Note: the PDK is modified. The flow below ran on IHP SG13G2 with a modified .lib file, in which the cells' delays, pin capacitances and power were randomly rescaled. The results are therefore not those of the original IHP SG13G2. The other PDK files (.lef, .gds, wire RC) are unchanged.

### config.mk
export PLATFORM = ihp-sg13g2
export DESIGN_NAME = demux_rr_scheduler
export DESIGN_NICKNAME = d
export VERILOG_FILES = /design/src/rtl/demux_rr_scheduler.sv
export SDC_FILE = /design/constraint.sdc
export NUM_CORES = 1
export LEC_CHECK = 0
export BUFFER_PORTS_ARGS = -buffer_cell sg13g2_buf_4
export CORE_MARGIN = 25
export CORE_UTILIZATION = 55
export CTS_BUF_LIST = sg13g2_buf_8
export DETAILED_ROUTE_END_ITERATION = 12
export GPL_TIMING_DRIVEN = 0
export HOLD_SLACK_MARGIN = 0.06
export LIB_FILES = /design/modified/sg13g2_stdcell_typ_1p20V_25C.lib
export PLACE_DENSITY = 0.81
export SLEW_MARGIN = 10
export SYNTH_ARGS = -nofsm -noshare
export SYNTH_HDL_FRONTEND = slang
export SYNTH_SLANG_ARGS = --single-unit
export TNS_END_PERCENT = 50
### constraint.sdc
create_clock -name clk -period 1.4 [get_ports clk]
set_input_delay 0.14 -clock clk [delete_from_list [all_inputs] [get_ports clk]]
set_output_delay 0.14 -clock clk [all_outputs]
set_load 0.01 [all_outputs]
### src/rtl/demux_rr_scheduler.sv
// Round-robin beat scheduler for a 1-to-4 demux; DEMUX_BURST_EN holds each target for BURST_LEN accepts.
// Latency: 1 clk from accept to out_valid, sustaining 1 beat/clk.
// Backpressure: in_ready follows out_ready of the held channel; stalls while no channel is enabled.
module demux_rr_scheduler #(
  parameter int DW        = 2,
  parameter int CNT_W     = 8,
  parameter int BURST_LEN = 4
) (
  input  logic               clk,
  input  logic               rst,
  input  logic               in_valid,
  output logic               in_ready,
  input  logic [DW-1:0]      in_data,
  input  logic [3:0]         ch_en,
  output logic [1:0]         sel,
  output logic [DW-1:0]      out_data,
  output logic [3:0]         out_valid,
  input  logic [3:0]         out_ready,
  input  logic               clr_cnt,
  output logic [4*CNT_W-1:0] cnt
);

  typedef enum logic {EMPTY, FULL} state_t;

  state_t           state, state_nxt;
  logic             accept, deliver, any_en;
  logic [1:0]       ptr, target;
  logic [CNT_W-1:0] cnt_q [4];

  if (BURST_LEN < 1 || BURST_LEN > 15) begin : g_bad_burst
    $error("BURST_LEN must be in 1..15");
  end

  assign any_en  = |ch_en;
  assign accept  = in_valid & in_ready;
  assign deliver = |(out_valid & out_ready);

  // First enabled channel at or after ptr; the lowest offset wins.
  always_comb begin
    target = ptr;
    for (int k = 3; k >= 0; k--) begin
      if (ch_en[ptr + 2'(k)]) target = ptr + 2'(k);
    end
  end

  always_comb begin
    state_nxt = state;
    in_ready  = 1'b0;
    out_valid = 4'b0000;
    case (state)
      EMPTY: begin
        in_ready = any_en & ~rst;
        if (in_valid && in_ready) state_nxt = FULL;
      end
      FULL: begin
        out_valid = 4'b0001 << sel;
        in_ready  = out_ready[sel] & any_en & ~rst;
        if (out_ready[sel] && !(in_valid && in_ready)) state_nxt = EMPTY;
      end
      default: state_nxt = EMPTY;
    endcase
  end

  always_ff @(posedge clk or posedge rst) begin
    if (rst) begin
      state    <= EMPTY;
      sel      <= 2'd0;
      out_data <= '0;
    end else begin
      state <= state_nxt;
      if (accept) begin
        sel      <= target;
        out_data <= in_data;
      end
    end
  end

`ifdef DEMUX_BURST_EN
  logic [3:0] burst_cnt, burst_base;

  // A run only continues while the channel ptr points at stays enabled.
  assign burst_base = ch_en[ptr] ? burst_cnt : 4'd0;

  always_ff @(posedge clk or posedge rst) begin
    if (rst) begin
      ptr       <= 2'd0;
      burst_cnt <= 4'd0;
    end else if (accept) begin
      if ((burst_base + 4'd1) >= 4'(BURST_LEN)) begin
        ptr       <= target + 2'd1;
        burst_cnt <= 4'd0;
      end else begin
        ptr       <= target;
        burst_cnt <= burst_base + 4'd1;
      end
    end else if (!ch_en[ptr]) begin
      burst_cnt <= 4'd0;
    end
  end
`else
  always_ff @(posedge clk or posedge rst) begin
    if (rst) ptr <= 2'd0;
    else if (accept) ptr <= target + 2'd1;
  end
`endif

  // Clear wins over a same-cycle delivery, so that beat goes uncounted.
  always_ff @(posedge clk or posedge rst) begin
    if (rst) begin
      for (int i = 0; i < 4; i++) cnt_q[i] <= '0;
    end else begin
      for (int i = 0; i < 4; i++) begin
        if (clr_cnt) cnt_q[i] <= '0;
        else if (deliver && sel == 2'(i) && cnt_q[i] != '1) cnt_q[i] <= cnt_q[i] + 1'b1;
      end
    end
  end

  for (genvar g = 0; g < 4; g++) begin : g_cnt
    assign cnt[g*CNT_W +: CNT_W] = cnt_q[g];
  end

endmodule

### ihp-sg13g2_excerpts/config.mk
# From ihp-sg13g2/config.mk (excerpt)
# The design's config.mk overrides what is set with ?=.
export DONT_USE_CELLS += \
sg13g2_lgcp_1 \
sg13g2_sighold \
sg13g2_slgcp_1 \
sg13g2_dfrbp_2
export IO_PLACER_V ?= Metal2
export IO_PLACER_H ?= Metal3
export CORE_MARGIN ?= 17.5
export PLACE_DENSITY ?= 0.65
export MIN_ROUTING_LAYER    ?= Metal2
export MAX_ROUTING_LAYER    ?= Metal5
### ihp-sg13g2_excerpts/tech.lef
# From ihp-sg13g2/lef/sg13g2_tech.lef (excerpt)
LAYER Metal1
  TYPE ROUTING ;
  DIRECTION HORIZONTAL ;
  PITCH 0.42 ;
  WIDTH 0.16 ;
END Metal1
LAYER Metal2
  TYPE ROUTING ;
  DIRECTION VERTICAL ;
  PITCH 0.48 ;
  WIDTH 0.20 ;
END Metal2
LAYER Metal3
  TYPE ROUTING ;
  DIRECTION HORIZONTAL ;
  PITCH 0.42 ;
  WIDTH 0.20 ;
END Metal3
LAYER Metal4
  TYPE ROUTING ;
  DIRECTION VERTICAL ;
  PITCH 0.48 ;
  WIDTH 0.20 ;
END Metal4
LAYER Metal5
  TYPE ROUTING ;
  DIRECTION HORIZONTAL ;
  PITCH 0.42 ;
  WIDTH 0.20 ;
END Metal5
# From ihp-sg13g2/lef/sg13g2_stdcell.lef (excerpt)
SITE CoreSite
  CLASS CORE ;
  SIZE 0.48 BY 3.78 ;
END CoreSite
### ihp-sg13g2_excerpts/setRC.tcl
# From ihp-sg13g2/setRC.tcl (excerpt)
# Resistance in kohm and capacitance in pF, per um of wire. Final timing uses extracted values instead.
set_layer_rc -layer Metal2 -resistance 2.53519E-03 -capacitance 1.69121E-04
set_layer_rc -layer Metal3 -resistance 1.54329E-03 -capacitance 1.82832E-04
set_layer_rc -layer Metal4 -resistance 6.31424E-04 -capacitance 1.66454E-04
set_layer_rc -layer Metal5 -resistance 6.84051E-04 -capacitance 8.57431E-05
set_wire_rc -signal -resistance 2.07259E-03 -capacitance 1.73072E-04
set_wire_rc -clock -resistance 2.48603E-03 -capacitance 1.44812E-04
### ihp-sg13g2_excerpts/modified/cells.lib
/* modified .lib: these are not the original PDK's values */
/* An excerpt, not the whole library; the values are the modified ones that the flow read. It holds,
   for a selection of cell families, the type with the most total area after synthesis of the first
   run. Some cells of the worst setup path after synthesis of the first run are included. Delay
   tables are given for some arcs of that path, cut to the rows and columns near its slews and
   loads. Where several tables fit an arc's edges, the slowest sets its delay; tables that set no
   delay on this path are left out. Further tables are examples, with their first few index points
   only. Other cells, attributes and tables are omitted. */
/* /design/modified/sg13g2_stdcell_typ_1p20V_25C.lib (modified) */
library (sg13g2_stdcell_typ_1p20V_25C) {
  delay_model : table_lookup;
  capacitive_load_unit (1,pf);
  leakage_power_unit : "1pW";
  time_unit : "1ns";
  voltage_unit : "1V";
  input_threshold_pct_fall : 50;
  input_threshold_pct_rise : 50;
  nom_voltage : 1.2;
  output_threshold_pct_fall : 50;
  output_threshold_pct_rise : 50;
  slew_lower_threshold_pct_fall : 20;
  slew_lower_threshold_pct_rise : 20;
  slew_upper_threshold_pct_fall : 80;
  slew_upper_threshold_pct_rise : 80;
  power_lut_template (POWER_7x7ds1) {
    variable_1 : input_transition_time;
    variable_2 : total_output_net_capacitance;
  }
  lu_table_template (TIMING_DELAY_7x7ds1) {
    variable_1 : input_net_transition;
    variable_2 : total_output_net_capacitance;
  }
  power_lut_template (passive_POWER_7x1ds1) {
    variable_1 : input_transition_time;
  }
  cell (sg13g2_a21oi_1) {
    area : 9.072;
    cell_leakage_power : 182.018;
    pin (Y) {
      direction : "output";
      function : "!((A1*A2)+B1)";
      timing () {
        related_pin : "A1";
        timing_sense : negative_unate;
        timing_type : combinational;
        cell_rise (TIMING_DELAY_7x7ds1) {
          index_1 ("0.0186, 0.0966, 0.174");
          index_2 ("0.001, 0.0234, 0.039");
          values ( \
            "0.0581686, 0.221592, 0.333233", \
            "0.0900833, 0.261841, 0.374008", \
            "0.107553, 0.29568, 0.409274" \
          );
        }
      }
      internal_power () {
        related_pin : "B1";
        rise_power (POWER_7x7ds1) {
          index_1 ("0.0186, 0.0966");
          index_2 ("0.001, 0.0234, 0.039");
          values ( \
            "0.00246935, 0.00296204, 0.00291659", \
            "0.0024039, 0.00268801, 0.0027409" \
          );
        }
      }
    }
    pin (A1) {
      direction : "input";
      capacitance : 0.00328517;
    }
    pin (A2) {
      direction : "input";
      capacitance : 0.00332394;
    }
    pin (B1) {
      direction : "input";
      capacitance : 0.00313734;
    }
  }
  cell (sg13g2_and2_1) {
    area : 9.072;
    cell_leakage_power : 275.22;
    pin (X) {
      direction : "output";
      function : "(A*B)";
    }
    pin (A) {
      direction : "input";
      capacitance : 0.00221203;
    }
    pin (B) {
      direction : "input";
      capacitance : 0.00220642;
    }
  }
  cell (sg13g2_and4_1) {
    area : 14.5152;
    pin (X) {
      direction : "output";
      function : "(A*B*C*D)";
      timing () {
        related_pin : "A";
        timing_sense : positive_unate;
        timing_type : combinational;
        cell_rise (TIMING_DELAY_7x7ds1) {
          index_1 ("0.0186, 0.0966, 0.174");
          index_2 ("0.001, 0.0234");
          values ( \
            "0.142229, 0.245812", \
            "0.179825, 0.284266", \
            "0.210531, 0.316119" \
          );
        }
      }
    }
    pin (A) {
      direction : "input";
      capacitance : 0.0020617;
    }
    pin (B) {
      direction : "input";
      capacitance : 0.00217134;
    }
    pin (C) {
      direction : "input";
      capacitance : 0.00216734;
    }
    pin (D) {
      direction : "input";
      capacitance : 0.00217426;
    }
  }
  cell (sg13g2_buf_1) {
    area : 7.2576;
    cell_leakage_power : 185.333;
    pin (X) {
      direction : "output";
      function : "A";
    }
    pin (A) {
      direction : "input";
      capacitance : 0.00248973;
    }
  }
  cell (sg13g2_buf_8) {
    area : 23.5872;
    pin (X) {
      direction : "output";
      function : "A";
      timing () {
        related_pin : "A";
        timing_sense : positive_unate;
        timing_type : combinational;
        cell_rise (TIMING_DELAY_7x7ds1) {
          index_1 ("0.0966, 0.174, 0.3294");
          index_2 ("0.001, 0.1872");
          values ( \
            "0.0889946, 0.15931", \
            "0.112362, 0.184543", \
            "0.146152, 0.222573" \
          );
        }
      }
    }
    pin (A) {
      direction : "input";
      capacitance : 0.00942236;
    }
  }
  cell (sg13g2_dfrbpq_1) {
    area : 48.9888;
    cell_leakage_power : 842.351;
    pin (Q) {
      direction : "output";
      function : "IQ";
      timing () {
        related_pin : "CLK";
        timing_sense : non_unate;
        timing_type : rising_edge;
        cell_rise (TIMING_DELAY_7x7ds1) {
          index_1 ("0.0186, 0.0966");
          index_2 ("0.0234, 0.039, 0.0648");
          values ( \
            "0.223772, 0.267521, 0.340109", \
            "0.262299, 0.306165, 0.378392" \
          );
        }
      }
    }
    pin (CLK) {
      direction : "input";
      capacitance : 0.00288047;
      internal_power () {
        rise_power (passive_POWER_7x1ds1) {
          index_1 ("0.0186, 0.0966, 0.174");
          values ( \
            "0.015576, 0.0150313, 0.0150685" \
          );
        }
      }
    }
    pin (D) {
      direction : "input";
      capacitance : 0.0014764;
    }
    pin (RESET_B) {
      direction : "input";
      capacitance : 0.00529013;
    }
    ff (IQ,IQN) {
      clear : "RESET_B'";
      clocked_on : "CLK";
      next_state : "D";
    }
  }
  cell (sg13g2_inv_1) {
    area : 5.4432;
    cell_leakage_power : 87.5744;
    pin (Y) {
      direction : "output";
      function : "!(A)";
      timing () {
        related_pin : "A";
        timing_sense : negative_unate;
        timing_type : combinational;
        cell_rise (TIMING_DELAY_7x7ds1) {
          index_1 ("0.0186, 0.0966");
          index_2 ("0.001, 0.0234, 0.039");
          values ( \
            "0.0250889, 0.103574, 0.156327", \
            "0.0485967, 0.155402, 0.210257" \
          );
        }
      }
    }
    pin (A) {
      direction : "input";
      capacitance : 0.00263805;
    }
  }
  cell (sg13g2_mux2_1) {
    area : 18.144;
    cell_leakage_power : 463.117;
    pin (X) {
      direction : "output";
      function : "(!S*A0)+(S*A1)";
      timing () {
        related_pin : "A0";
        timing_sense : positive_unate;
        timing_type : combinational;
        cell_rise (TIMING_DELAY_7x7ds1) {
          index_1 ("0.0186, 0.0966, 0.174");
          index_2 ("0.001, 0.0234, 0.039");
          values ( \
            "0.080873, 0.153164, 0.198604", \
            "0.117227, 0.189858, 0.235397", \
            "0.141965, 0.215511, 0.261196" \
          );
        }
      }
    }
    pin (A0) {
      direction : "input";
      capacitance : 0.00269713;
    }
    pin (A1) {
      direction : "input";
      capacitance : 0.00279807;
    }
    pin (S) {
      direction : "input";
      capacitance : 0.0048988;
    }
  }
  cell (sg13g2_nand3_1) {
    area : 9.072;
    cell_leakage_power : 117.699;
    pin (Y) {
      direction : "output";
      function : "!(A*B*C)";
    }
    pin (A) {
      direction : "input";
      capacitance : 0.00279338;
    }
    pin (B) {
      direction : "input";
      capacitance : 0.00291921;
    }
    pin (C) {
      direction : "input";
      capacitance : 0.00288979;
    }
  }
  cell (sg13g2_nand4_1) {
    area : 10.8864;
    pin (Y) {
      direction : "output";
      function : "!(A*B*C*D)";
      timing () {
        related_pin : "D";
        timing_sense : negative_unate;
        timing_type : combinational;
        cell_fall (TIMING_DELAY_7x7ds1) {
          index_1 ("0.0186, 0.0966, 0.174");
          index_2 ("0.001, 0.0234, 0.039");
          values ( \
            "0.11365, 0.357419, 0.525311", \
            "0.149048, 0.397279, 0.565666", \
            "0.173305, 0.429407, 0.598531" \
          );
        }
      }
    }
    pin (A) {
      direction : "input";
      capacitance : 0.0027849;
    }
    pin (B) {
      direction : "input";
      capacitance : 0.00292003;
    }
    pin (C) {
      direction : "input";
      capacitance : 0.0029382;
    }
    pin (D) {
      direction : "input";
      capacitance : 0.00290936;
    }
  }
  cell (sg13g2_nor2_1) {
    area : 7.2576;
    cell_leakage_power : 210.626;
    pin (Y) {
      direction : "output";
      function : "!(A+B)";
      timing () {
        related_pin : "B";
        timing_sense : negative_unate;
        timing_type : combinational;
        cell_fall (TIMING_DELAY_7x7ds1) {
          index_1 ("0.0186, 0.0966, 0.174");
          index_2 ("0.001, 0.0234, 0.039");
          values ( \
            "0.0188673, 0.0634169, 0.0930615", \
            "0.037149, 0.103012, 0.135184", \
            "0.0469075, 0.132575, 0.170442" \
          );
        }
      }
      internal_power () {
        related_pin : "B";
        rise_power (POWER_7x7ds1) {
          index_1 ("0.0186, 0.0966, 0.174");
          index_2 ("0.001, 0.0234, 0.039");
          values ( \
            "0.00326349, 0.00387389, 0.00387755", \
            "0.00314161, 0.00350383, 0.00355572", \
            "0.00336674, 0.00347151, 0.00349933" \
          );
        }
      }
    }
    pin (A) {
      direction : "input";
      capacitance : 0.00285824;
    }
    pin (B) {
      direction : "input";
      capacitance : 0.00274392;
    }
  }
  cell (sg13g2_o21ai_1) {
    area : 9.072;
    cell_leakage_power : 325.465;
    pin (Y) {
      direction : "output";
      function : "!((A1+A2)*B1)";
      timing () {
        related_pin : "A1";
        timing_sense : negative_unate;
        timing_type : combinational;
        cell_rise (TIMING_DELAY_7x7ds1) {
          index_1 ("0.0186, 0.0966, 0.174");
          index_2 ("0.001, 0.0234, 0.039");
          values ( \
            "0.0534732, 0.178902, 0.264787", \
            "0.0762786, 0.204826, 0.290938", \
            "0.0911072, 0.227012, 0.313439" \
          );
        }
      }
    }
    pin (A1) {
      direction : "input";
      capacitance : 0.00354013;
    }
    pin (A2) {
      direction : "input";
      capacitance : 0.00350763;
    }
    pin (B1) {
      direction : "input";
      capacitance : 0.00337011;
    }
  }
  cell (sg13g2_or3_1) {
    area : 12.7008;
    cell_leakage_power : 284.081;
    pin (X) {
      direction : "output";
      function : "(A+B+C)";
      timing () {
        related_pin : "A";
        timing_sense : positive_unate;
        timing_type : combinational;
        cell_rise (TIMING_DELAY_7x7ds1) {
          index_1 ("0.0186, 0.0966, 0.174");
          index_2 ("0.001, 0.0234");
          values ( \
            "0.050354, 0.103114", \
            "0.0822448, 0.135312", \
            "0.103926, 0.157845" \
          );
        }
      }
    }
    pin (A) {
      direction : "input";
      capacitance : 0.00207538;
    }
    pin (B) {
      direction : "input";
      capacitance : 0.0020221;
    }
    pin (C) {
      direction : "input";
      capacitance : 0.00192246;
    }
  }
  cell (sg13g2_xnor2_1) {
    area : 14.5152;
    cell_leakage_power : 451.859;
    pin (Y) {
      direction : "output";
      function : "!(A^B)";
      timing () {
        related_pin : "B";
        timing_sense : positive_unate;
        timing_type : combinational;
        when : "A";
        cell_rise (TIMING_DELAY_7x7ds1) {
          index_1 ("0.0186, 0.0966, 0.174, 0.3294");
          index_2 ("0.001, 0.0234");
          values ( \
            "0.0612647, 0.121406", \
            "0.0902979, 0.151796", \
            "0.109511, 0.171814", \
            "0.13665, 0.2012" \
          );
        }
      }
    }
    pin (A) {
      direction : "input";
      capacitance : 0.00539692;
    }
    pin (B) {
      direction : "input";
      capacitance : 0.00488478;
    }
  }
}
The following results are with the modified .lib, not the original.
-- Yosys cells after proc, flatten, opt, wreduce, memory -nomap -nowiden
Index checks and enable logic that the tools add are counted.
- output and inout bits: 41
- bits in registers: 39
- logic and storage cells: 82
- magnitude comparators: 5
- shift operators: 1
- muxes and demuxes: 27
- reduce and logical (&&, ||, !) cells: 19
- equal/unequal tests: 7
- add/subtract/negate cells: 8
- bitwise logic cells: 7
- operator list (kind ; count):
    $mux 8 ; 8
    $add 8x1->8 const B ; 4
    $ne 8x8->1 const B ; 4
    $lt 2x3->1 const B ; 5
    $logic_and 1x1->1 ; 11
    $bmux 1 s2 ; 5
    $mux 2 ; 4
    $reduce_bool 2->1 ; 4
    $reduce_or 4->1 ; 2
    $mux 1 ; 7
    $add 2x1->2 const B ; 2
    $add 2x2->2 const B ; 2
    $and 1x1->1 ; 4
    $and 4x4->4 ; 1
    $eq 2x2->1 const B ; 2
    $mux 4 ; 1
    $pmux 1 s2 ; 2
    $shl 1x2->4 const A ; 1
    $eq 2x1->1 const B ; 1
    $logic_not 2->1 ; 1
    $not 1->1 ; 2
    $logic_not 1->1 ; 1

-- Depth between registers and ports, before layout
Gate-level depths: netlist of the first run.
- depth in word-level cells: 9
- gate-level depth with buffers: 6

-- Worst setup path before layout of the first run
No wires, ideal clock.
- kind: register to register
- from: reg sel[1]
- to: reg cnt_q, in the netlist cnt[29]
- arrival: 1.071 ns
- data required time: 1.277 ns
- path slack: 0.206 ns
- cell stages (with the launch flop): 7
- setup time: 0.123 ns
- buffers on the path: 1
- clock period less this slack: 1.194 ns
- cells stage by stage: dfrbpq_1 > buf_8 > and4_1 > nand4_1 > nor3_1 > xnor2_1 > nor2_1
- cells in the longest elaborated chain, start to end: 7
- elaborated cells between the ends (all ways): 8
- classes of those cells: eq/ne: 1; shift: 1; mux: 1; bitwise: 1; reduce/logical: 4
- ends and longest elaborated chain (element ; RTL line ; text):
    start: declaration ; 15 ; output logic [1:0] sel,
    start signal: assignment ; 72 ; sel <= target;
    $shl 1x2->4 ; 56 ; out_valid = 4'b0001 << sel;
    $mux 4 ; 50 ; case (state)
    $and 4x4->4 ; 36 ; assign deliver = |(out_valid & out_ready);
    $reduce_or 4->1 ; 36 ;
    $logic_and 1x1->1 (*) (2 in a row) ; 114 ; else if (deliver && sel == 2'(i) && cnt_q[i] != '1) cnt_q[i] <= cnt_q[i] + 1'b1;
    $reduce_bool 2->1 (no source line) (*) ; n/a ;
    end signal: indexed assignment ; 113 ; if (clr_cnt) cnt_q[i] <= '0;
    end: declaration ; 28 ; logic [CNT_W-1:0] cnt_q [4];
Mark *: on every way between the ends. The rest lies on a longest branch, timed or not.
A chain may end at the register's enable or synchronous reset.

-- Worst setup path in the final report of the first run
- from: reg sel[0]
- to: reg ptr[0]
- cells in the longest elaborated chain, start to end: 6
- ends and longest elaborated chain (element ; RTL line ; text):
    $bmux 1 s2 ; 57 ; in_ready = out_ready[sel] & any_en & ~rst;
    $mux 1 (not written as such) ; 57 ;
    $and 1x1->1 (2 in a row) ; 57 ;
    $pmux 1 s2 ; 50 ;
    $and 1x1->1 ; 35 ; assign accept = in_valid & in_ready;
    end signal: assignment ; 103 ; else if (accept) ptr <= target + 2'd1;
    end: declaration ; 27 ; logic [1:0] ptr, target;
No other way between the ends. The select of a mux whose other input is x is not followed.

-- The excerpt's cells in the synthesized netlist of the first run
- cells by type (library cell ; count ; area (µm²)):
    dfrbpq_1 ; 39 ; 1910.6
    nor2_1 ; 29 ; 210.5
    a21oi_1 ; 17 ; 154.2
    nand3_1 ; 17 ; 154.2
    xnor2_1 ; 7 ; 101.6
    and2_1 ; 11 ; 99.8
    mux2_1 ; 5 ; 90.7
    o21ai_1 ; 10 ; 90.7
    and4_1 ; 6 ; 87.1
    inv_1 ; 12 ; 65.3
    nand4_1 ; 4 ; 43.5
    buf_1 ; 4 ; 29.0
    buf_8 ; 1 ; 23.6
    or3_1 ; 1 ; 12.7
    other types (15) ; 64 ; 671.3
    all cells ; 227 ; 3744.9

-- Worst setup path after synthesis of the first run, arc by arc
No wires, ideal clock.
- kind: register to register
- launch clock arrival: 0.0000 ns
- arcs (library cell ; pins ; edges ; slew at the input (ns) ; fanout ; load capacitance (pF) ; arc delay (ns)):
    dfrbpq_1 ; CLK -> Q ; rise -> rise ; 0.0000 ; 4 ; 0.0267 ; 0.2238
    buf_8 ; A -> X ; rise -> rise ; 0.1174 ; 10 ; 0.0248 ; 0.1043
    and4_1 ; A -> X ; rise -> rise ; 0.0288 ; 3 ; 0.0090 ; 0.1841
    nand4_1 ; D -> Y ; rise -> fall ; 0.0790 ; 5 ; 0.0143 ; 0.2875
    nor3_1 ; A -> Y ; fall -> rise ; 0.2688 ; 1 ; 0.0049 ; 0.1450
    xnor2_1 ; B -> Y ; rise -> rise ; 0.1023 ; 1 ; 0.0028 ; 0.0967
    nor2_1 ; B -> Y ; rise -> fall ; 0.0605 ; 1 ; 0.0015 ; 0.0299
- arrival: 1.0713 ns
- data required time: 1.2775 ns
- path slack: 0.2062 ns

The following results are with the modified .lib, not the original.
==> impl_metrics.json, run 1 <==
{
  "num_antenna_cells": 0,
  "min_period_ps": 1310,
  "vias": 1827,
  "clock-root-buffer": "buf_8",
  "fin_hold_ws_ps": 171,
  "cts_tree": "built",
  "maxSlewViolCount": 0,
  "clockBufferDepth": 2,
  "power.total_mw": 4.00,
  "cts_made_buffers": 9,
  "drcViolationCount": 0,
  "vdd_drop_max_mv": 6.75,
  "fin_setup_tns_ps": 0,
  "ys_ff_latch": 39,
  "cellLeakagePower_nw": 293,
  "synth_area_per_cell_um2": 16.5,
  "grt.busiest_layer": "Metal2",
  "max_freq_mhz": 765,
  "n_fill_cell": 287,
  "outcome": "complete, no violations",
  "cts_hold_buf": 0,
  "viasPerCell": 6.05,
  "final_area_mm2": 0.00483,
  "tightest_slew_ps": 325,
  "ys_seq_area_share_pct": 51.0,
  "relSlewSlack_pct": 87.0,
  "start_util_pct": 57.8,
  "gp_congestion": 0.516,
  "first_pass_iters": 4,
  "grt_max_degree": 9,
  "clkSinkCount": 39,
  "grt_pass1_vias": 1878,
  "area_growth_pct": 29.0,
  "wl_per_cell_um": 26.1,
  "finalNetCount": 317,
  "hp-class": "primary input to register",
  "critPathLaunchType": "register",
  "drv_fanout": 0,
  "finClkSkew_ps": 1.60,
  "finalHoldViolations": 0,
  "final_layout_size_suffix_gt1_share_pct": 23.5,
  "drt_iter0_drc": 119,
  "use_metal3_pct": 9.71,
  "rows": 21,
  "gr-usage-metal4_pct": 0.184,
  "place_hpwl_mm": 6.11,
  "setup_viol": 0,
  "die_w_um": 133,
  "htreeDepth": 3,
  "drv_cap": 0,
  "grt_use_metal2_pct": 16.4,
  "io_buffers": 53,
  "ioPinCount": 55,
  "syn_nets": 241,
  "worstPathArrival_ps": 1340,
  "syn_area_mm2": 0.00374,
  "end_kind": "register",
  "grt_pass1_wl_mm": 12.3,
  "die_h_um": 133,
  "synthCells": 227,
  "power_density_mw_per_mm2": 828,
  "synth_cell_type_count": 29,
  "yosys_warnings": 1,
  "antenna_found_initial": 0,
  "die-area_mm2": 0.0176,
  "cp_data_required_time_ps": 1440,
  "path_class": "register to register",
  "timing.final.crit_share_pct": 93.4,
  "ant_nets": 0,
  "routed_wl_mm": 7.87,
  "crit_fanout": 8,
  "grt_usage_pct": 6.36,
  "gr-total-overflow": 0,
  "cts.clk_slew.worst_paths_ps": 30,
  "tapCellCount": 0,
  "insertion_delay_ps": 160,
  "post_dp_cell_area_mm2": 0.00458,
  "rsz0062_at_grt": "no",
  "core_area_mm2": 0.00648
}
[power breakdown]
part	internal (mW)	total, mW	switching, mW
Combinational	0.406	0.646	0.240
Clock	0.639	0.934	0.295
Sequential	2.33	2.42	0.0845
[kinds of logic after synthesis]
group,after synthesis,share of synthesized area [%]
muxes,7,3.97
buffers and inverters,18,3.39
DFF,39,51.0
AOI/OAI and AO/OA,30,7.56
and+or+nand+nor,119,28.6
xor gates and xnor gates,14,5.43
[through the flow]
| stage | util (%) | cells | setup slack [ps] |
|---|---|---|---|
| floorplan | - | 227 | 181 |
| global placement | 69.7 | 280 | -201 |
| detailed placement | 70.7 | 289 | -109 |
| CTS | 74.2 | 300 | 44.1 |
| global route | 74.6 | 302 | 7.75 |
| finish | 74.6 | 302 | 92.8 |
[per-layer routing]
metal	part of all wire, %	wire (um)	up-vias
Metal5	0.36	28	-
Metal1	-	-	969
Metal4	2.4	189	2
Metal3	43	3410	47
Metal2	54	4250	809
[final timing paths]
check                            from          end  slack [ps]  cells past startpoint
hold / removal             in_data[1]  out_data[1]         170                      2
max in group asynchronous         rst       cnt[4]         540                      5
hold reg to reg                cnt[7]       cnt[6]         310                      2
setup / recovery               sel[0]       ptr[0]          90                      6
setup reg to reg               sel[0]       ptr[0]          90                      6
min in group asynchronous         rst       cnt[9]         360                      3
[synthesized netlist by cell type, drive strengths merged]
cell	count	share of area, %
a21o	1	0.34
a21oi	17	4.1
a221oi	1	0.39
a22oi	1	0.29
and2	11	2.7
and3	3	1.0
and4	6	2.3
buf	6	1.6
dfrbpq	39	51
inv	12	1.7
mux2	6	3.0
mux4	1	1.0
nand2	12	2.3
nand2b	7	1.7
nand3	17	4.1
nand3b	1	0.34
nand4	4	1.2
nor2	29	5.6
nor2b	7	1.7
nor3	15	3.6
nor4	5	1.5
o21ai	10	2.4
or2	1	0.24
or3	1	0.34
xnor2	7	2.7
xor2	7	2.7
[cells in the final DEF (no fill, tap or decap), types with 2 or more instances in the layout]
cell and count:
buf_4 53, dfrbpq_1 37, nor2_1 28, nand3_1 17, a21oi_1 17, nor3_1 15
buf_1 13, inv_1 13, nand2_1 12, and2_1 11, buf_8 10, o21ai_1 10
xnor2_1 7, nor2b_1 7, nand2b_1 7, xor2_1 7, and4_1 6, nor4_1 5
mux2_1 5, nand4_1 4, buf_2 4, and3_1 3, dfrbpq_2 2
[critical path, stage by stage, from the launching register on]
cell	delay (ps)
dfrbpq_2	220
mux4_1	230
nand2b_1	160
nand3_1	140
buf_2	140
nor4_1	180
xnor2_1	110
[state kept, by name (all words and copies together) (netlist names)]
register  flops
out_data      2
cnt          32
sel           2
state         1
ptr           2
[timing repair]
item	in CTS	in global routing
endpoints found under the setup margin	6	15
setup buffers	1	2
resized for setup	0	4
pin swaps	1	2
[cell type report]
type                            instances  area (um^2)  share of cell area, %
Buffer                                  6         61.7                   1.28
Clock buffer                            9          212                   4.39
Clock inverter                          1         5.44                  0.113
Inverter                               12         65.3                   1.35
Multi-Input combinational cell        170         1710                   35.4
Sequential cell                        39         1910                   39.6
Timing Repair Buffer                   65          862                   17.8
(Power assumes the default switching activity.)
==> run 2: changes to the inputs <==
--- a/config.mk
+++ b/config.mk
@@ -7,13 +7,14 @@
 export LEC_CHECK = 0
 export BUFFER_PORTS_ARGS = -buffer_cell sg13g2_buf_4
 export CORE_MARGIN = 25
-export CORE_UTILIZATION = 55
+export CORE_UTILIZATION = 50
 export CTS_BUF_LIST = sg13g2_buf_8
+export CTS_CLUSTER_SIZE = 8
 export DETAILED_ROUTE_END_ITERATION = 12
 export GPL_TIMING_DRIVEN = 0
 export HOLD_SLACK_MARGIN = 0.06
 export LIB_FILES = /design/modified/sg13g2_stdcell_typ_1p20V_25C.lib
-export PLACE_DENSITY = 0.81
+export PLACE_DENSITY_LB_ADDON = 0.2
 export SLEW_MARGIN = 10
 export SYNTH_ARGS = -nofsm -noshare
 export SYNTH_HDL_FRONTEND = slang
The following results are with the modified .lib, not the original.
==> run 2 against run 1 <==
  * First-iteration DRC count shrank 47%
  * Global-route usage shrank 0.38 points
  * Flip-flop and latch count is the same
  * Design area shrank 0.11%
  * Clock skew grew 0.53 ps
  * Register-to-register slack gained 30 ps
  * Sequential share of layout area is essentially flat
  * Clock power grew 0.6%
  * Highest routed layer is now Metal4
  * Non-clock buffer count shrank 1
==> impl_metrics.json, run 2 (synthesis results as in run 1) <==
{
  "clkPwrFrac_pct": 23.6,
  "pwr-share-seq_pct": 60.7,
  "worstPathArrival_ps": 1320,
  "gr-total-overflow": 0,
  "grt_max_degree": 9,
  "regArea_mm2": 0.00191,
  "first_pass_iters": 4,
  "io_buffers": 53,
  "internal_power_mw": 3.37,
  "final_layout_size_suffix_gt1_share_pct": 23.3,
  "startpoint": "sel[0]",
  "r2r_setup_slack_ps": 120,
  "cts.clk_slew.worst_paths_ps": 30,
  "fin_util_pct": 67.5,
  "path_class": "register to register",
  "fin_setup_tns_ps": 0,
  "clkSinkCount": 39,
  "power.total_mw": 3.98,
  "end_kind": "register",
  "clock-root-buffer": "buf_8",
  "crit_fanout": 8,
  "cts_made_buffers": 9,
  "finalNetCount": 316,
  "grt_usage_pct": 5.98,
  "rows": 22,
  "cts_tree": "built",
  "die_h_um": 137,
  "setup_viol": 0,
  "routed_wl_mm": 7.69,
  "place_hpwl_mm": 6.11,
  "drv_cap": 0,
  "die-area_mm2": 0.0186,
  "largest_reg_flops": 32,
  "die_w_um": 137,
  "outcome": "complete, no violations",
  "start_util_pct": 52.4,
  "drcViolationCount": 0,
  "critPathCapture": "cnt[5]",
  "n_fill_cell": 355,
  "combPwrFrac_pct": 15.8,
  "cts_hold_buf": 0,
  "clockBufferDepth": 2,
  "grt_pass1_wl_mm": 12.0,
  "power.share.switching_pct": 15.3,
  "wl_per_cell_um": 25.5,
  "r2r-start": "sel[0]",
  "final_common_cell": "buf_4",
  "final_cell_mix": "buf_4 (53), dfrbpq_1 (37), nor2_1 (29)",
  "critPathLaunchType": "register",
  "power_density_mw_per_mm2": 825,
  "multi_input_area_mm2": 0.00171,
  "viasPerCell": 5.92,
  "gp_congestion": 0.482,
  "hp-class": "primary input to register",
  "p_sw_mw": 0.609,
  "vias": 1782,
  "min_period_ps": 1280,
  "insertion_delay_ps": 170,
  "ioPinCount": 55,
  "worst_r2r_path_depth": 5,
  "antenna_found_initial": 0,
  "drt_iter0_drc": 63,
  "drv_fanout": 0,
  "grt_pass1_vias": 1835,
  "area_growth_pct": 28.9,
  "num_antenna_cells": 0,
  "reg2reg_to": "cnt[5]",
  "max_freq_mhz": 783,
  "cp_data_required_time_ps": 1450,
  "tightest_slew_ps": 320,
  "timing.final.crit_share_pct": 91.2,
  "htreeDepth": 3,
  "vdd_drop_max_mv": 5.12,
  "ant_nets": 0,
  "maxSlewViolCount": 0,
  "tapCellCount": 0,
  "finalHoldViolations": 0,
  "cellLeakagePower_nw": 392,
  "core_area_mm2": 0.00715,
  "finClkSkew_ps": 2.13,
  "rsz0062_at_grt": "yes",
  "relSlewSlack_pct": 87.2
}
[run 2: cell types whose count changed in the layout (fill, tap and decap cells not counted), sizes merged]
cell	change
buf	-1
[run 2: how the worst min path moves through the flow]
stage | cells after the start | start | slack [ps] | to
after CTS | 3 | in_valid | 150 | state
after floorplan | 2 | in_valid | 260 | state
final | 3 | in_valid | 160 | state
after global routing | 2 | in_data[0] | 160 | out_data[0]
after global placement | 2 | cnt[0] | 300 | cnt[0]
after detailed placement | 2 | cnt[0] | 310 | cnt[0]
[run 2: area by class of cell]
class	instances	share of cell area, %
clock inverters	1	0.113
flip-flops and latches	39	39.7
multi-input cells	170	35.5
inverters	12	1.35
repair buffers	64	17.7
plain buffers	6	1.28
clock buffers	9	4.40
[run 2: metrics by stage]
stage	hold slack (ps)	instances	instance area (um^2)	worst slack (ps)
floorplan	260	227	3740	181
global placement	301	280	4510	-200
detailed placement	313	289	4580	-126
CTS	152	300	4810	6.42
global route	160	301	4830	-9.59
finish	162	301	4830	124
[run 2: metal layers]
metal	wire, um	track usage, %	up-vias
Metal5	0	0	-
Metal4	93	0	0
Metal3	3360	9.11	22
Metal2	4230	15.6	787
Metal1	-	-	973
[run 2: timing repair]
action / 4_1_cts / 5_1_grt
endpoints found under the setup margin: 6 / 13
setup buffers: 1 / 1
pin swaps: 1 / 3
gates resized for setup: 0 / 4
[run 2: critical path, cell delays in order (launching register included)]
cell and delay (ps):
dfrbpq_2 220, nand2b_1 200, nor4_1 320, nand3_1 250, xor2_1 130, nor2_1 50
[run 2: power groups by stage]
stage / Sequential [mW] / Combinational (mW) / Clock, mW
finish: 2.42 / 0.628 / 0.940
global route: 2.43 / 0.682 / 1.00
CTS: 2.41 / 0.629 / 0.955
detailed placement: 2.42 / 0.629 / 0
global placement: 2.43 / 0.607 / 0
floorplan: 2.42 / 0.359 / 0
==> run 3: changes to the inputs <==
--- a/config.mk
+++ b/config.mk
@@ -14,7 +14,9 @@
 export GPL_TIMING_DRIVEN = 0
 export HOLD_SLACK_MARGIN = 0.06
 export LIB_FILES = /design/modified/sg13g2_stdcell_typ_1p20V_25C.lib
-export PLACE_DENSITY_LB_ADDON = 0.2
+export PLACE_DENSITY = 0.76
+export RECOVER_POWER = 100
+export SETUP_SLACK_MARGIN = 0.5
 export SLEW_MARGIN = 10
 export SYNTH_ARGS = -nofsm -noshare
 export SYNTH_HDL_FRONTEND = slang
The following results are with the modified .lib, not the original.
==> run 3 against run 2 <==
  * Clock power decreased by 1%
  * Power rose by 3.9%
  * Register-to-register slack improved by 30 ps
  * Hold slack improved by 8.3 ps
  * Core utilization is 5.1 points higher
  * Die area did not move
  * Via count is 14% higher
  * Clock-buffer cell count is the same
  * Final cell count is 14% higher
==> impl_metrics.json, run 3 (synthesis results as in run 1) <==
{
  "clkSinkCount": 39,
  "cp.depth": 8,
  "antenna_found_initial": 0,
  "worst_slack_ps": 150,
  "cts_hold_buf": 0,
  "viasPerCell": 5.91,
  "maxSlewViolCount": 0,
  "reg2reg_to": "cnt[3]",
  "drcViolationCount": 0,
  "clockBufferDepth": 2,
  "core_area_mm2": 0.00715,
  "num_antenna_cells": 0,
  "largest_reg_flops": 32,
  "rsz0062_at_grt": "yes",
  "cts_tree": "built",
  "routed_wl_mm": 8.95,
  "clock-root-buffer": "buf_8",
  "crit_chain": "buf_1 -> buf_16 -> buf_1 -> buf_1 -> nor3_1 -> and2_1 -> and4_1 -> nor3_1",
  "final_layout_size_suffix_gt1_share_pct": 16.3,
  "timing.critical_path.buf_inv": 4,
  "grt_usage_pct": 6.71,
  "final_cell_mix": "buf_1 (62), dfrbpq_1 (38), nor2_1 (26)",
  "die_w_um": 137,
  "die-area_mm2": 0.0186,
  "end_kind": "register",
  "regArea_mm2": 0.00191,
  "drv_fanout": 0,
  "place_hpwl_mm": 6.14,
  "start_util_pct": 52.4,
  "n_fill_cell": 335,
  "cts.clk_slew.worst_paths_ps": 30,
  "first_pass_iters": 4,
  "worstPathArrival_ps": 1290,
  "timing.final.crit_share_pct": 89.3,
  "max_freq_mhz": 800,
  "cts_made_buffers": 9,
  "gp_congestion": 0.514,
  "vias": 2027,
  "wl_per_cell_um": 26.1,
  "drv_cap": 0,
  "critPathCapture": "cnt[3]",
  "drt_iter0_drc": 134,
  "die_h_um": 137,
  "power_density_mw_per_mm2": 798,
  "max_stage_delay_ps": 200,
  "cp_data_required_time_ps": 1440,
  "tapCellCount": 0,
  "htreeDepth": 3,
  "cp_common_cell": "buf_1",
  "critPathLaunchType": "register",
  "r2r-start": "sel[1]",
  "slowest_stage": "and4_1",
  "r2r_setup_slack_ps": 150,
  "startpoint": "sel[1]",
  "power.total_mw": 4.14,
  "outcome": "complete, no violations",
  "hp-class": "primary input to register",
  "area_growth_pct": 38.6,
  "hold_depth": 2,
  "finalNetCount": 358,
  "min_period_ps": 1250,
  "multi_input_area_mm2": 0.00182,
  "final_common_cell": "buf_1",
  "io_buffers": 53,
  "tightest_slew_ps": 324,
  "rows": 22,
  "relSlewSlack_pct": 87.1,
  "grt_pass1_wl_mm": 13.7,
  "setup_viol": 0,
  "cp_top_family": "simple AND/OR/NAND/NOR gates",
  "path_class": "register to register",
  "vdd_drop_max_mv": 5.00,
  "ioPinCount": 55,
  "gr-total-overflow": 0,
  "insertion_delay_ps": 160,
  "grt_max_degree": 9,
  "cellLeakagePower_nw": 333,
  "crit_fanout": 4,
  "ant_nets": 0,
  "grt_pass1_vias": 2044,
  "dp_worst_setup_slack_ps": -155,
  "worst_r2r_path_depth": 8,
  "finClkSkew_ps": 3.82,
  "fin_setup_tns_ps": 0,
  "finalHoldViolations": 0
}
==> run 3: cell count changes in the layout (fill, tap and decap cells not counted), moves of 3 or more <==
cell	change
a21oi_1	-5
a21oi_2	+5
buf_1	+49
buf_2	+4
buf_4	-35
dlygate4sd2_1	+22
nor2_1	-3
nor2_2	+3
nor3_1	-4
nor3_2	+4
==> run 3: worst min-delay path by stage <==
stage	start	to	slack, ps
floorplan	in_valid	state	260
global placement	cnt[0]	cnt[0]	300
detailed placement	cnt[0]	cnt[0]	310
CTS	in_data[0]	out_data[0]	160
global route	in_data[0]	out_data[0]	150
finish	in_data[0]	out_data[0]	170
==> run 3: worst reg2reg max path: cells and delay by family (launching register included) <==
family	cells	stage delay [ps]
buffers and inverters	4	380
DFF	1	190
and+or+nand+nor	4	550
==> run 3: power breakdown <==
group          internal [mW]  total (mW)  switching [mW]
logic                  0.511       0.812           0.302
registers               2.33        2.40          0.0672
clock network          0.639       0.930           0.291
==> run 3: routing by layer <==
metal	wire [um]	vias to the layer above	global-route usage [%]
Metal5	15	-	0
Metal2	4860	919	17.3
Metal1	-	1056	-
Metal3	3820	49	10.3
Metal4	262	3	0
==> run 3: repair_timing <==
action / 4_1_cts / 5_1_grt
resized for setup: 27 / 20
setup buffers: 34 / 10
setup endpoints to repair: 44 / 44
pin swaps: 21 / 19
==> run 3: stage by stage <==
step	instances	instance area, um^2	utilization, %	hold slack, ps
5_1_grt	343	5190	72.6	148
3_5_place_dp	289	4580	64.1	311
6_report	343	5190	72.6	170
2_1_floorplan	227	3750	-	260
4_1_cts	333	5200	72.8	158
3_3_place_gp	280	4520	63.2	304
==> run 3: area by class of cell <==
cell class                 count  share of cell area, %
sequential                    39                   36.9
multi-input combinational    170                   35.0
timing repair buffer         106                   21.8
clock buffer                   9                   4.09
inverter                      12                   1.26
buffer                         6                  0.874
clock inverter                 1                  0.105
